===== src/rtl/gpio_pad_ctrl.sv =====
// Core-side controller for a bank of bidirectional pad cells: direction/output
// registers, input synchronisation, edge detection and a level interrupt.
module gpio_pad_ctrl #(
    parameter int NUM_PINS   = 8,
    parameter int CONF_WIDTH = 3,
    parameter int DATA_WIDTH = 32
) (
    input  logic                           clk,
    input  logic                           reset,
    input  logic                           req_i,
    input  logic                           we_i,
    input  logic [2:0]                     addr_i,
    input  logic [DATA_WIDTH-1:0]          wdata_i,
    output logic [DATA_WIDTH-1:0]          rdata_o,
    output logic                           rvalid_o,
    output logic [NUM_PINS*CONF_WIDTH-1:0] cell_cfg_o,
    output logic [NUM_PINS-1:0]            cell_out_o,
    input  logic [NUM_PINS-1:0]            cell_in_i,
    output logic                           irq_o
);

    localparam int PW = CONF_WIDTH - 1;

    localparam logic [2:0] A_DIR     = 3'd0;
    localparam logic [2:0] A_OUT     = 3'd1;
    localparam logic [2:0] A_IN      = 3'd2;
    localparam logic [2:0] A_RISE_EN = 3'd3;
    localparam logic [2:0] A_FALL_EN = 3'd4;
    localparam logic [2:0] A_PEND    = 3'd5;
    localparam logic [2:0] A_PADCFG  = 3'd6;

    logic [NUM_PINS-1:0]   dir_q, dir_d;
    logic [NUM_PINS-1:0]   out_q, out_d;
    logic [NUM_PINS-1:0]   rise_en_q, rise_en_d;
    logic [NUM_PINS-1:0]   fall_en_q, fall_en_d;
    logic [NUM_PINS-1:0]   pend_q, pend_d;
    logic [PW-1:0]         padcfg_q, padcfg_d;
    logic [NUM_PINS-1:0]   sync1_q, sync2_q, prev_q;
    logic [DATA_WIDTH-1:0] rdata_q, rdata_d;
    logic                  rvalid_q;

    logic                  wr;
    logic                  rd;
    logic [NUM_PINS-1:0]   wbits;
    logic [NUM_PINS-1:0]   rise;
    logic [NUM_PINS-1:0]   fall;
    logic [NUM_PINS-1:0]   set_ev;
    logic [NUM_PINS-1:0]   clr_ev;

    // Bus bits beyond the implemented field widths are intentionally dropped.
    logic unused_wdata;
    assign unused_wdata = ^wdata_i;

    always_comb begin
        wr    = req_i & we_i;
        rd    = req_i & ~we_i;
        wbits = wdata_i[NUM_PINS-1:0];

        dir_d     = dir_q;
        out_d     = out_q;
        rise_en_d = rise_en_q;
        fall_en_d = fall_en_q;
        padcfg_d  = padcfg_q;
        clr_ev    = '0;
        if (wr) begin
            case (addr_i)
                A_DIR:     dir_d     = wbits;
                A_OUT:     out_d     = wbits;
                A_RISE_EN: rise_en_d = wbits;
                A_FALL_EN: fall_en_d = wbits;
                A_PEND:    clr_ev    = wbits;
                A_PADCFG:  padcfg_d  = wdata_i[PW-1:0];
                default:   ;
            endcase
        end

        // Pins configured as outputs never raise events; a set beats a same-cycle clear.
        rise   = sync2_q & ~prev_q & dir_q;
        fall   = ~sync2_q & prev_q & dir_q;
        set_ev = (rise & rise_en_q) | (fall & fall_en_q);
        pend_d = (pend_q & ~clr_ev) | set_ev;

        rdata_d = '0;
        if (rd) begin
            case (addr_i)
                A_DIR:     rdata_d[NUM_PINS-1:0] = dir_q;
                A_OUT:     rdata_d[NUM_PINS-1:0] = out_q;
                A_IN:      rdata_d[NUM_PINS-1:0] = sync2_q;
                A_RISE_EN: rdata_d[NUM_PINS-1:0] = rise_en_q;
                A_FALL_EN: rdata_d[NUM_PINS-1:0] = fall_en_q;
                A_PEND:    rdata_d[NUM_PINS-1:0] = pend_q;
                A_PADCFG:  rdata_d[PW-1:0]       = padcfg_q;
                default:   ;
            endcase
        end
    end

    always_ff @(posedge clk or posedge reset) begin
        if (reset) begin
            dir_q     <= '1;
            out_q     <= '0;
            rise_en_q <= '0;
            fall_en_q <= '0;
            pend_q    <= '0;
            padcfg_q  <= '0;
            sync1_q   <= '0;
            sync2_q   <= '0;
            prev_q    <= '0;
            rdata_q   <= '0;
            rvalid_q  <= 1'b0;
        end else begin
            dir_q     <= dir_d;
            out_q     <= out_d;
            rise_en_q <= rise_en_d;
            fall_en_q <= fall_en_d;
            pend_q    <= pend_d;
            padcfg_q  <= padcfg_d;
            sync1_q   <= cell_in_i;
            sync2_q   <= sync1_q;
            prev_q    <= sync2_q;
            rdata_q   <= rdata_d;
            rvalid_q  <= req_i;
        end
    end

    genvar gi;
    generate
        for (gi = 0; gi < NUM_PINS; gi++) begin : g_cfg
            assign cell_cfg_o[gi*CONF_WIDTH +: CONF_WIDTH] = {padcfg_q, dir_q[gi]};
        end
    endgenerate

    assign cell_out_o = out_q;
    assign irq_o      = |pend_q;
    assign rdata_o    = rdata_q;
    assign rvalid_o   = rvalid_q;

endmodule


===== config.mk =====
export PLATFORM = ihp-sg13g2
export DESIGN_NAME = gpio_pad_ctrl
export DESIGN_NICKNAME = d
export VERILOG_FILES = /design/src/rtl/gpio_pad_ctrl.sv
export SDC_FILE = /design/constraint.sdc
export NUM_CORES = 1
export LEC_CHECK = 0
export BUFFER_PORTS_ARGS = -buffer_cell sg13g2_buf_2
export CORE_AREA = 22 22 134 137
export CTS_CLUSTER_SIZE = 4
export DETAILED_ROUTE_END_ITERATION = 12
export DIE_AREA = 0 0 156 159
export HOLD_SLACK_MARGIN = 0.02
export PLACE_DENSITY = 0.74
export REMOVE_ABC_BUFFERS = 1
export SLEW_MARGIN = 20
export SYNTH_ARGS = -nofsm -noshare
export SYNTH_HDL_FRONTEND = slang
export SYNTH_SLANG_ARGS = --single-unit

===== constraint.sdc =====
create_clock -name clk -period 2.7 [get_ports clk]
set_clock_uncertainty 0.1 [all_clocks]
set_input_delay 0.405 -clock clk [delete_from_list [all_inputs] [get_ports clk]]
set_output_delay 0.405 -clock clk [all_outputs]
set_load 0.02 [all_outputs]

==> results.txt, run 1 <==
Diodes inserted = 0
Power Density = 416 nW/um^2
Critical path's largest stage delay = 0.22 ns
GP Congestion = 0.560
Setup violators final = 0
Post-DP HPWL = 8350 um
Worst setup EP type = output pin
DR WL/cell = 30.4 um
Core ar. = 12700 sq um
Worst-Skew Late Latency = 0.34 ns
Routed Antenna Nets = 0
Leak = 400 nW
1st-pass router iterations = 4
Post-synth top area cell = dfrbpq_1
Setup CP Type = register to output pin
Worst VDD drop = 0.00318 V
Metal3 wire len = 4940 um
Final Total Pwr = 0.00290 W
Fin. max-slew vios = 0
Status = finished with violations
Post-synthesis register bit count = 75
Total grt overflow = 0
Synth cell count leaders = 75 x dfrbpq_1, 43 x mux2_1, 39 x buf_1
Port bufs = 64
WP data arrival = 0.99 ns
Crit Path Max Fanout = 3
Vias in the first global route = 2279
Least-Margin Pin Slew = 0.578 ns
Final period util = 55.5%
# H-tree levels = 4
Fin nets = 405
CTS Buffer Depth = 2
Via count = 2161
Clk sink count = 75
Metal2 WL = 5900 um
Share of cells above drive strength 1 = 23.5%
Critical Path Slowest Stage Cell = nor4_1
Count of different cell masters after synthesis = 26
IO Count = 113
Die footprint = 24800 sq um
Dominant cells by area after synthesis = dfrbpq_1 61%, mux2_1 13%, buf_1 4.7%
Crit-path cells = nor4_1 > nand2_1 > buf_2
CTS tree = done
Failing checks = fanout limit
Post-route minimum period = 1.50 ns
RSZ-0062 raised after global routing = no
Main synth FF type = dfrbpq_1
Fin. Hold Viols = 0
Yosys top cell area share = 61.0%
Num CTS Buffers = 17
GRT Util Overall = 6.16%
Vias per inst = 5.99
CTS clk-pin slew, worst paths = 0.03 ns
Drt drc = 0
Max Cap Violations = 0
Area grow syn2layout = 15.7%
Yosys warns = 1
Die Wd = 156 um
Nature of the critical path startpoint = register
Sequential share of the synthesized area = 61.0%
WL final = 11000 um
Postcts setup bufs = 0
Count leader, synth = dfrbpq_1
1st-iter DRT viols = 85
Starting density of the core = 47.5%
Die height = 159 um
Crit path required time = 2.19 ns
Pin count of the biggest net entering global routing = 17
Tap cells = 0
Max-slew headroom = 76.9%
Post-CTS resize count = 0
Row count = 30
Tightest Hold Check Type = primary input to register
Hold-fix buffers at CTS = 0
Final setup TNS = 0 ns
Synth Cell Area = 6020 sq um
Avg Inst Size Synth = 21.9 sq um
Post-synthesis cell count = 275
Routed length on Metal4 = 143 um
Max-fanout violation count = 1
Initial antenna violation count = 0
First-pass GRT wire length = 16400 um
CTS root buffer = buf_4
FMAX = 0.667 GHz
[per-layer routing]
metal / share of wire (%) / vias to the layer above / global-route usage (%)
Metal1: - / 1133 / -
Metal2: 54 / 992 / 15.4
Metal3: 45 / 36 / 9.85
Metal4: 1.3 / 0 / 0
Metal5: 0 / - / 0
[kinds of logic after synthesis]
kind of cell           count (synthesis)  synth area share [%]
AO/OA/AOI/OAI                         37                  5.87
buffers and inverters                 65                  8.26
flip-flops                            75                  61.0
multiplexers                          50                  17.4
other                                  1                 0.121
AND/OR/NAND/NOR                       47                  7.32
[final timing paths]
kind,start,end,slack (ns),cells after the start
worst max-delay path,pend_q[2]$_DFF_PP0_,irq_o,1.20,3
worst min-delay path,cell_in_i[1],sync1_q[1]$_DFF_PP0_,0.05,1
worst max register to register,dir_q[5]$_DFFE_PP1P_,rdata_o[5]$_DFF_PP0_,1.86,4
worst min register to register,sync1_q[4]$_DFF_PP0_,sync2_q[4]$_DFF_PP0_,0.09,0
max in group asynchronous,reset,prev_q[3]$_DFF_PP0_,1.55,5
min in group asynchronous,reset,sync1_q[2]$_DFF_PP0_,0.24,2
[critical path: cells and delay by family, from the launching register on]
family	cells	cell delay, ns
buf+inv	1	0.13
flops	1	0.20
simple gates	2	0.34
[per-stage QoR]
step	area, sq um	setup WS, ns	hold WS (ns)	utilization, %	std cells
global route	6970	1.12	0.0221	54.9	361
detailed placement	6550	0.989	0.0842	51.6	339
CTS	6970	1.18	0.0400	54.9	361
global placement	6550	1.01	0.0844	51.6	339
floorplan	5800	0.683	0.0836	-	252
finish	6970	1.20	0.0531	54.9	361
[report_power, final]
part,internal (W),switching (W)
clock network,0.000452,0.000288
registers,0.00168,0.0000735
logic,0.000191,0.000211
total,0.00232,0.000572
[cells in the final DEF, fill, tap and decap left out, drive strengths merged]
cell type  Yosys  layout
a21oi          9       9
a22oi         10      10
and2           1       1
and3           1       1
buf           46     104
dfrbpq        75      75
inv           19      24
mux2          43      43
mux4           7       7
nand2          4       4
nand2b         1       1
nand4          1       1
nor2           7       7
nor2b         19      19
nor3           8       8
nor4           4       4
o21ai         18      18
or2            1       1
tielo          1      24
[layout make-up]
class | instances | area (sq um)
clock buffers | 17 | 392
repair buffers | 87 | 748
flip-flops and latches | 75 | 3670
clock inverters | 5 | 27.2
tie cells | 24 | 174
multi-input cells | 134 | 1840
fillers | 682 | 5720
inverters | 19 | 109
Power figures use the tool's default switching activity.
==> run 2, diff against run 1 <==
- CORE_AREA: 22 22 134 137 -> 22 22 137 140
- DIE_AREA: 0 0 156 159 -> 0 0 159 162
- clock period: 2.7 -> 1.3 ns (I/O delays scaled with it)
==> run 2 against run 1 <==
Effect of this change: the flow still finishes with violations (fanout limit); setup slack got worse by 1.1 ns; sequential power up 110%; critical path depth rose by 4; non-clock buffer count is 35 higher; cell count grew 9.7%; register-to-register slack got worse by 1.8 ns; first-iteration DRC count rose by 18%; utilization grew 0.96 points; global-route usage rose by 0.076 points; flip-flop and latch count did not move; design area increased by 7.8%; die area rose by 3.8%; largest cell class unchanged; highest routed layer unchanged.
==> results.txt, run 2 (synthesis gave the netlist of run 1 again) <==
RSZ-0062 raised after global routing = no (unchanged)
Fin. max-slew vios = 0 (unchanged)
Failing checks = fanout limit (unchanged)
Clk sink count = 75 (unchanged)
Hold Path Stages = 3 (was 1)
Vias per inst = 5.66 (was 5.99)
Fin area = 7510 sq um (was 6970 sq um)
Die height = 162 um (was 159 um)
Hold Crit Start = addr_i[1] (was cell_in_i[1])
Setup CP Type = primary input to register (was register to output pin)
1st-pass router iterations = 4 (unchanged)
# H-tree levels = 4 (unchanged)
Diodes inserted = 0 (unchanged)
1st-iter DRT viols = 100 (was 85)
Initial antenna violation count = 0 (unchanged)
Worst-Skew Late Latency = 0.33 ns (was 0.34 ns)
Area grow syn2layout = 24.8% (was 15.7%)
Crit-path cells = dlygate4sd3_1 > buf_2 > nand2_2 > nor3_1 > nor2b_2 > buf_4 > mux2_1 (was nor4_1 > nand2_1 > buf_2)
CTS root buffer = buf_4 (unchanged)
Bufs and invs on worst path = 3 (was 1)
Post-DP HPWL = 8920 um (was 8350 um)
Worst path depth = 7 (was 3)
Flop-to-flop setup slack = 0.11 ns (was 1.86 ns)
Final Core Density = 55.9% (was 54.9%)
GRT Util Overall = 6.24% (was 6.16%)
WL final = 11400 um (was 11000 um)
Critical Path Slowest Stage Cell = dlygate4sd3_1 (was nor4_1)
Final period util = 95.9%
Vias in the first global route = 2408 (was 2279)
Max-slew headroom = 90.6% (was 76.9%)
Routed Antenna Nets = 0 (unchanged)
Critical path's largest stage delay = 0.35 ns (was 0.22 ns)
Final Total Pwr = 0.00606 W (was 0.00290 W)
R2r worst-path depth = 5 (was 4)
Share of cells above drive strength 1 = 25.8% (was 23.5%)
Drt drc = 0 (unchanged)
Setup violators final = 0 (unchanged)
Power Density = 807 nW/um^2 (was 416 nW/um^2)
Kind of cell adding the most delay to the critical path = buffers and inverters (was simple AND/OR/NAND/NOR gates)
Setup ws final = 0.0538 ns (was 1.20 ns)
Fin. Hold Viols = 0 (unchanged)
Status = finished with violations (unchanged)
Least-Margin Pin Slew = 0.237 ns (was 0.578 ns)
Fin nets = 440 (was 405)
Crit Path Max Fanout = 5 (was 3)
Worst hold path endpoint = rdata_o[7]$_DFF_PP0_ (was sync1_q[1]$_DFF_PP0_)
Leak = 427 nW (was 400 nW)
DR WL/cell = 28.8 um (was 30.4 um)
R2R Path Start = dir_q[1]$_DFFE_PP1P_ (was dir_q[5]$_DFFE_PP1P_)
Num CTS Buffers = 17 (unchanged)
CTS tree = done (unchanged)
Die footprint = 25800 sq um (was 24800 sq um)
WP data arrival = 1.35 ns (was 0.99 ns)
GP Congestion = 0.579 (was 0.560)
Worst slack, placed = 0.0483 ns (was 0.989 ns)
IO Count = 113 (unchanged)
Max Cap Violations = 0 (unchanged)
Final hold slack = 0.0380 ns (was 0.0531 ns)
Via count = 2240 (was 2161)
CTS clk-pin slew, worst paths = 0.03 ns (about the same)
Post-route minimum period = 1.25 ns
First-pass GRT wire length = 17400 um (was 16400 um)
Max-fanout violation count = 1 (unchanged)
Port bufs = 64 (unchanged)
Nature of the critical path startpoint = primary input (was register)
Tap cells = 0 (unchanged)
Pin count of the biggest net entering global routing = 17 (unchanged)
Row count = 31 (was 30)
CTS Buffer Depth = 2 (unchanged)
Worst setup EP type = register (was output pin)
Starting density of the core = 44.8% (was 47.5%)
FF-to-FF End = rdata_o[1]$_DFF_PP0_ (was rdata_o[5]$_DFF_PP0_)
Placed cell area = 6750 sq um (was 6550 sq um)
Tightest Hold Check Type = primary input to register (unchanged)
Core ar. = 13400 sq um (was 12700 sq um)
FMAX = 0.802 GHz
Crit path required time = 1.41 ns (was 2.19 ns)
Die Wd = 159 um (was 156 um)
Total grt overflow = 0 (unchanged)
Worst VDD drop = 0.00861 V (was 0.00318 V)
Commonest non-fill, non-tap cells in the layout = 75 x dfrbpq_1, 72 x buf_2, 43 x mux2_1 (was 75 x dfrbpq_1, 64 x buf_2, 43 x mux2_1)
Commonest non-fill, non-tap cell in the layout = dfrbpq_1 (unchanged)
==> run 2: cell count changes in the layout (fill, tap and decap cells not counted), sizes merged <==
cell | before | now
buf | 104 | 120
dlygate4sd3 | 0 | 19
==> run 2: layout make-up <==
class	count	area, sq um
inverter	19	109
multi-input combinational	134	1870
timing repair buffer	122	1270
fill	701	5930
clock buffer	17	392
clock inverter	5	27.2
sequential	75	3670
tie	24	174
==> run 2: per-layer routing <==
layer / vias up / wire length [um] / GRT usage, %
Metal1: 1201 / - / -
Metal2: 986 / 6060 / 15.5
Metal3: 53 / 5050 / 10.1
Metal4: 0 / 275 / 0
Metal5: - / 0 / 0
==> run 2: worst register-to-register path: stages (launching register included) <==
cell	delay, ns
dfrbpq_1	0.20
inv_1	0.06
mux4_1	0.19
o21ai_1	0.09
a21oi_1	0.05
dlygate4sd3_1	0.39
==> run 2: through the flow <==
stage | setup TNS [ns] | cells
after floorplan | -38.05 | 252
after global placement | 0 | 355
after detailed placement | 0 | 355
after CTS | 0 | 396
after global routing | 0 | 396
final | 0 | 396
==> run 2: how the worst max path moves through the flow <==
stage,start,endpoint
2_1_floorplan,reset,cell_out_o[0]$_DFFE_PP0P_
3_3_place_gp,req_i,dir_q[4]$_DFFE_PP1P_
3_5_place_dp,we_i,dir_q[4]$_DFFE_PP1P_
4_1_cts,pend_q[2]$_DFF_PP0_,irq_o
5_1_grt,pend_q[2]$_DFF_PP0_,irq_o
6_report,req_i,dir_q[4]$_DFFE_PP1P_
==> run 2: power breakdown <==
group	switching, W	internal, W
Combinational	0.000449	0.000444
Sequential	0.000158	0.00349
Clock	0.000580	0.000937
==> run 2: what timing repair did <==
action	in CTS	in global routing
hold buffers	19	0
setup buffers	0	0
resized for setup	0	4
endpoints found under the setup margin	0	6
endpoints found under the hold margin	39	0
==> run 3, diff against run 2 <==
- CORE_AREA: 22 22 137 140 -> 22 22 134 137
- DIE_AREA: 0 0 159 162 -> 0 0 156 159
- clock period: 1.3 -> 1.4 ns (I/O delays scaled with it)
==> run 3 against run 2 <==
Effect of this change: the flow still finishes with violations (fanout limit); clock power decreased by 7%; first-iteration DRC count is 3.0% higher; critical path depth is the same; die area shrank 3.7%; sequential share of layout area rose by 0.89 points; highest routed layer unchanged.
==> results.txt, run 3 (synthesis gave the netlist of run 1 again) <==
Commonest non-fill, non-tap cell in the layout = dfrbpq_1 (unchanged)
Fin. max-slew vios = 0 (unchanged)
GRT Util Overall = 6.33% (was 6.24%)
CTS clk-pin slew, worst paths = 0.03 ns (about the same)
Die footprint = 24800 sq um (was 25800 sq um)
Crit path required time = 1.52 ns (was 1.41 ns)
Highest routed layer = Metal4 (unchanged)
Routed Antenna Nets = 0 (unchanged)
WP data arrival = 1.43 ns (was 1.35 ns)
Die height = 159 um (was 162 um)
Crit Path Max Fanout = 5 (unchanged)
Status = finished with violations (unchanged)
Max-fanout violation count = 1 (unchanged)
Total grt overflow = 0 (unchanged)
Fin. Hold Viols = 0 (unchanged)
Num CTS Buffers = 17 (unchanged)
Power Density = 761 nW/um^2 (was 807 nW/um^2)
1st-iter DRT viols = 103 (was 100)
Die Wd = 156 um (was 159 um)
Drt drc = 0 (unchanged)
Routed length on Metal4 = 199 um (was 275 um)
Worst VDD drop = 0.00850 V (was 0.00861 V)
Final period util = 94.0%
Nature of the critical path startpoint = primary input (unchanged)
Pin count of the biggest net entering global routing = 17 (unchanged)
CTS root buffer = buf_4 (unchanged)
Metal2 WL = 6150 um (was 6060 um)
GP Congestion = 0.561 (was 0.579)
Worst setup EP type = register (unchanged)
Fillers = 653 (was 701)
Vias in the first global route = 2381 (was 2408)
WL final = 11300 um (was 11400 um)
Via count = 2256 (was 2240)
Starting density of the core = 47.5% (was 44.8%)
Max-slew headroom = 88.0% (was 90.6%)
Port bufs = 64 (unchanged)
First-pass GRT wire length = 16800 um (was 17400 um)
Post-DP HPWL = 8630 um (was 8920 um)
Failing checks = fanout limit (unchanged)
Clk sink count = 75 (unchanged)
# H-tree levels = 4 (unchanged)
IO Count = 113 (unchanged)
Commonest non-fill, non-tap cells in the layout = 75 x dfrbpq_1, 71 x buf_2, 43 x mux2_1 (was 75 x dfrbpq_1, 72 x buf_2, 43 x mux2_1)
Area grow syn2layout = 22.5% (was 24.8%)
Multi-input gate area = 1850 sq um (was 1870 sq um)
RSZ-0062 raised after global routing = no (unchanged)
Core ar. = 12700 sq um (was 13400 sq um)
Final Core Density = 58.2% (was 55.9%)
Share of cells above drive strength 1 = 23.7% (was 25.8%)
Setup violators final = 0 (unchanged)
Postcts setup bufs = 0 (unchanged)
Row count = 30 (was 31)
Fin nets = 436 (was 440)
FMAX = 0.760 GHz
Final non-filler cell total = 392 (was 396)
Worst-Skew Late Latency = 0.33 ns (about the same)
Tightest Hold Check Type = primary input to register (unchanged)
Leak = 382 nW (was 427 nW)
Vias per inst = 5.76 (was 5.66)
Metal3 wire len = 4930 um (was 5050 um)
Tap cells = 0 (unchanged)
Diodes inserted = 0 (unchanged)
Initial antenna violation count = 0 (unchanged)
CTS Buffer Depth = 2 (unchanged)
Max Cap Violations = 0 (unchanged)
CTS tree = done (unchanged)
Seq. cell area = 3670 sq um (unchanged)
Post-route minimum period = 1.32 ns
Setup CP Type = primary input to register (unchanged)
Least-Margin Pin Slew = 0.302 ns (was 0.237 ns)
1st-pass router iterations = 4 (unchanged)
DR WL/cell = 28.8 um (about the same)
Placed cell count = 352 (was 355)
[run 3: what timing repair did]
| action | in CTS | in global routing |
|---|---|---|
| resized for setup | 0 | 2 |
| hold buffers | 18 | 0 |
| endpoints found under the hold margin | 37 | 0 |
| setup endpoints to repair | 0 | 6 |
[run 3: final timing paths]
check                                      from                   endpoint  slack, ns  cells past startpoint
min reg2reg                sync1_q[7]$_DFF_PP0_       sync2_q[7]$_DFF_PP0_       0.09                      0
min in group asynchronous                 reset        prev_q[7]$_DFF_PP0_       0.10                      3
max reg2reg                dir_q[5]$_DFFE_PP1P_       rdata_o[5]$_DFF_PP0_       0.55                      4
max in group asynchronous                 reset       rdata_o[3]$_DFF_PP0_       0.74                      4
min                                   addr_i[2]       rdata_o[3]$_DFF_PP0_       0.06                      4
max                                       req_i  cell_out_o[4]$_DFFE_PP0P_       0.08                      7
[run 3: power breakdown]
part | internal, W | total (W) | switching [W]
sequential | 0.00324 | 0.00338 | 0.000142
clock | 0.000871 | 0.00141 | 0.000544
combinational | 0.000399 | 0.000814 | 0.000415
total | 0.00451 | 0.00561 | 0.00110
[run 3: worst max-delay path, cell delays in order]
cell and delay [ns]:
dlygate4sd3_1 0.35, buf_2 0.10, nand2_2 0.09, nor3_1 0.14
and2_1 0.22, buf_2 0.15, mux2_1 0.16
[run 3: layout make-up]
type	instances	share of cell area, %
Timing Repair Buffer	118	15.6
Inverter	19	1.48
Clock inverter	5	0.369
Tie cell	24	2.36
Multi-Input combinational cell	134	25.1
Sequential cell	75	49.8
Clock buffer	17	5.31
[run 3: through the flow]
stage / setup slack [ns] / power (W) / hold slack, ns / area (sq um) / setup TNS (ns)
6_report: 0.0846 / 0.00561 / 0.0649 / 7380 / 0
3_3_place_gp: 0.106 / 0.00417 / 0.0841 / 6650 / 0
3_5_place_dp: 0.0947 / 0.00420 / 0.0842 / 6650 / 0
4_1_cts: 0.0547 / 0.00565 / 0.0443 / 7360 / 0
2_1_floorplan: -0.422 / 0.00386 / 0.0836 / 5800 / -31.68
5_1_grt: 0.0115 / 0.00582 / 0.0602 / 7380 / 0
[run 3: layer usage]
| layer | up-vias | GRT usage [%] |
|---|---|---|
| Metal1 | 1198 | - |
| Metal5 | - | 0 |
| Metal2 | 1026 | 16.1 |
| Metal4 | 0 | 0 |
| Metal3 | 32 | 9.92 |
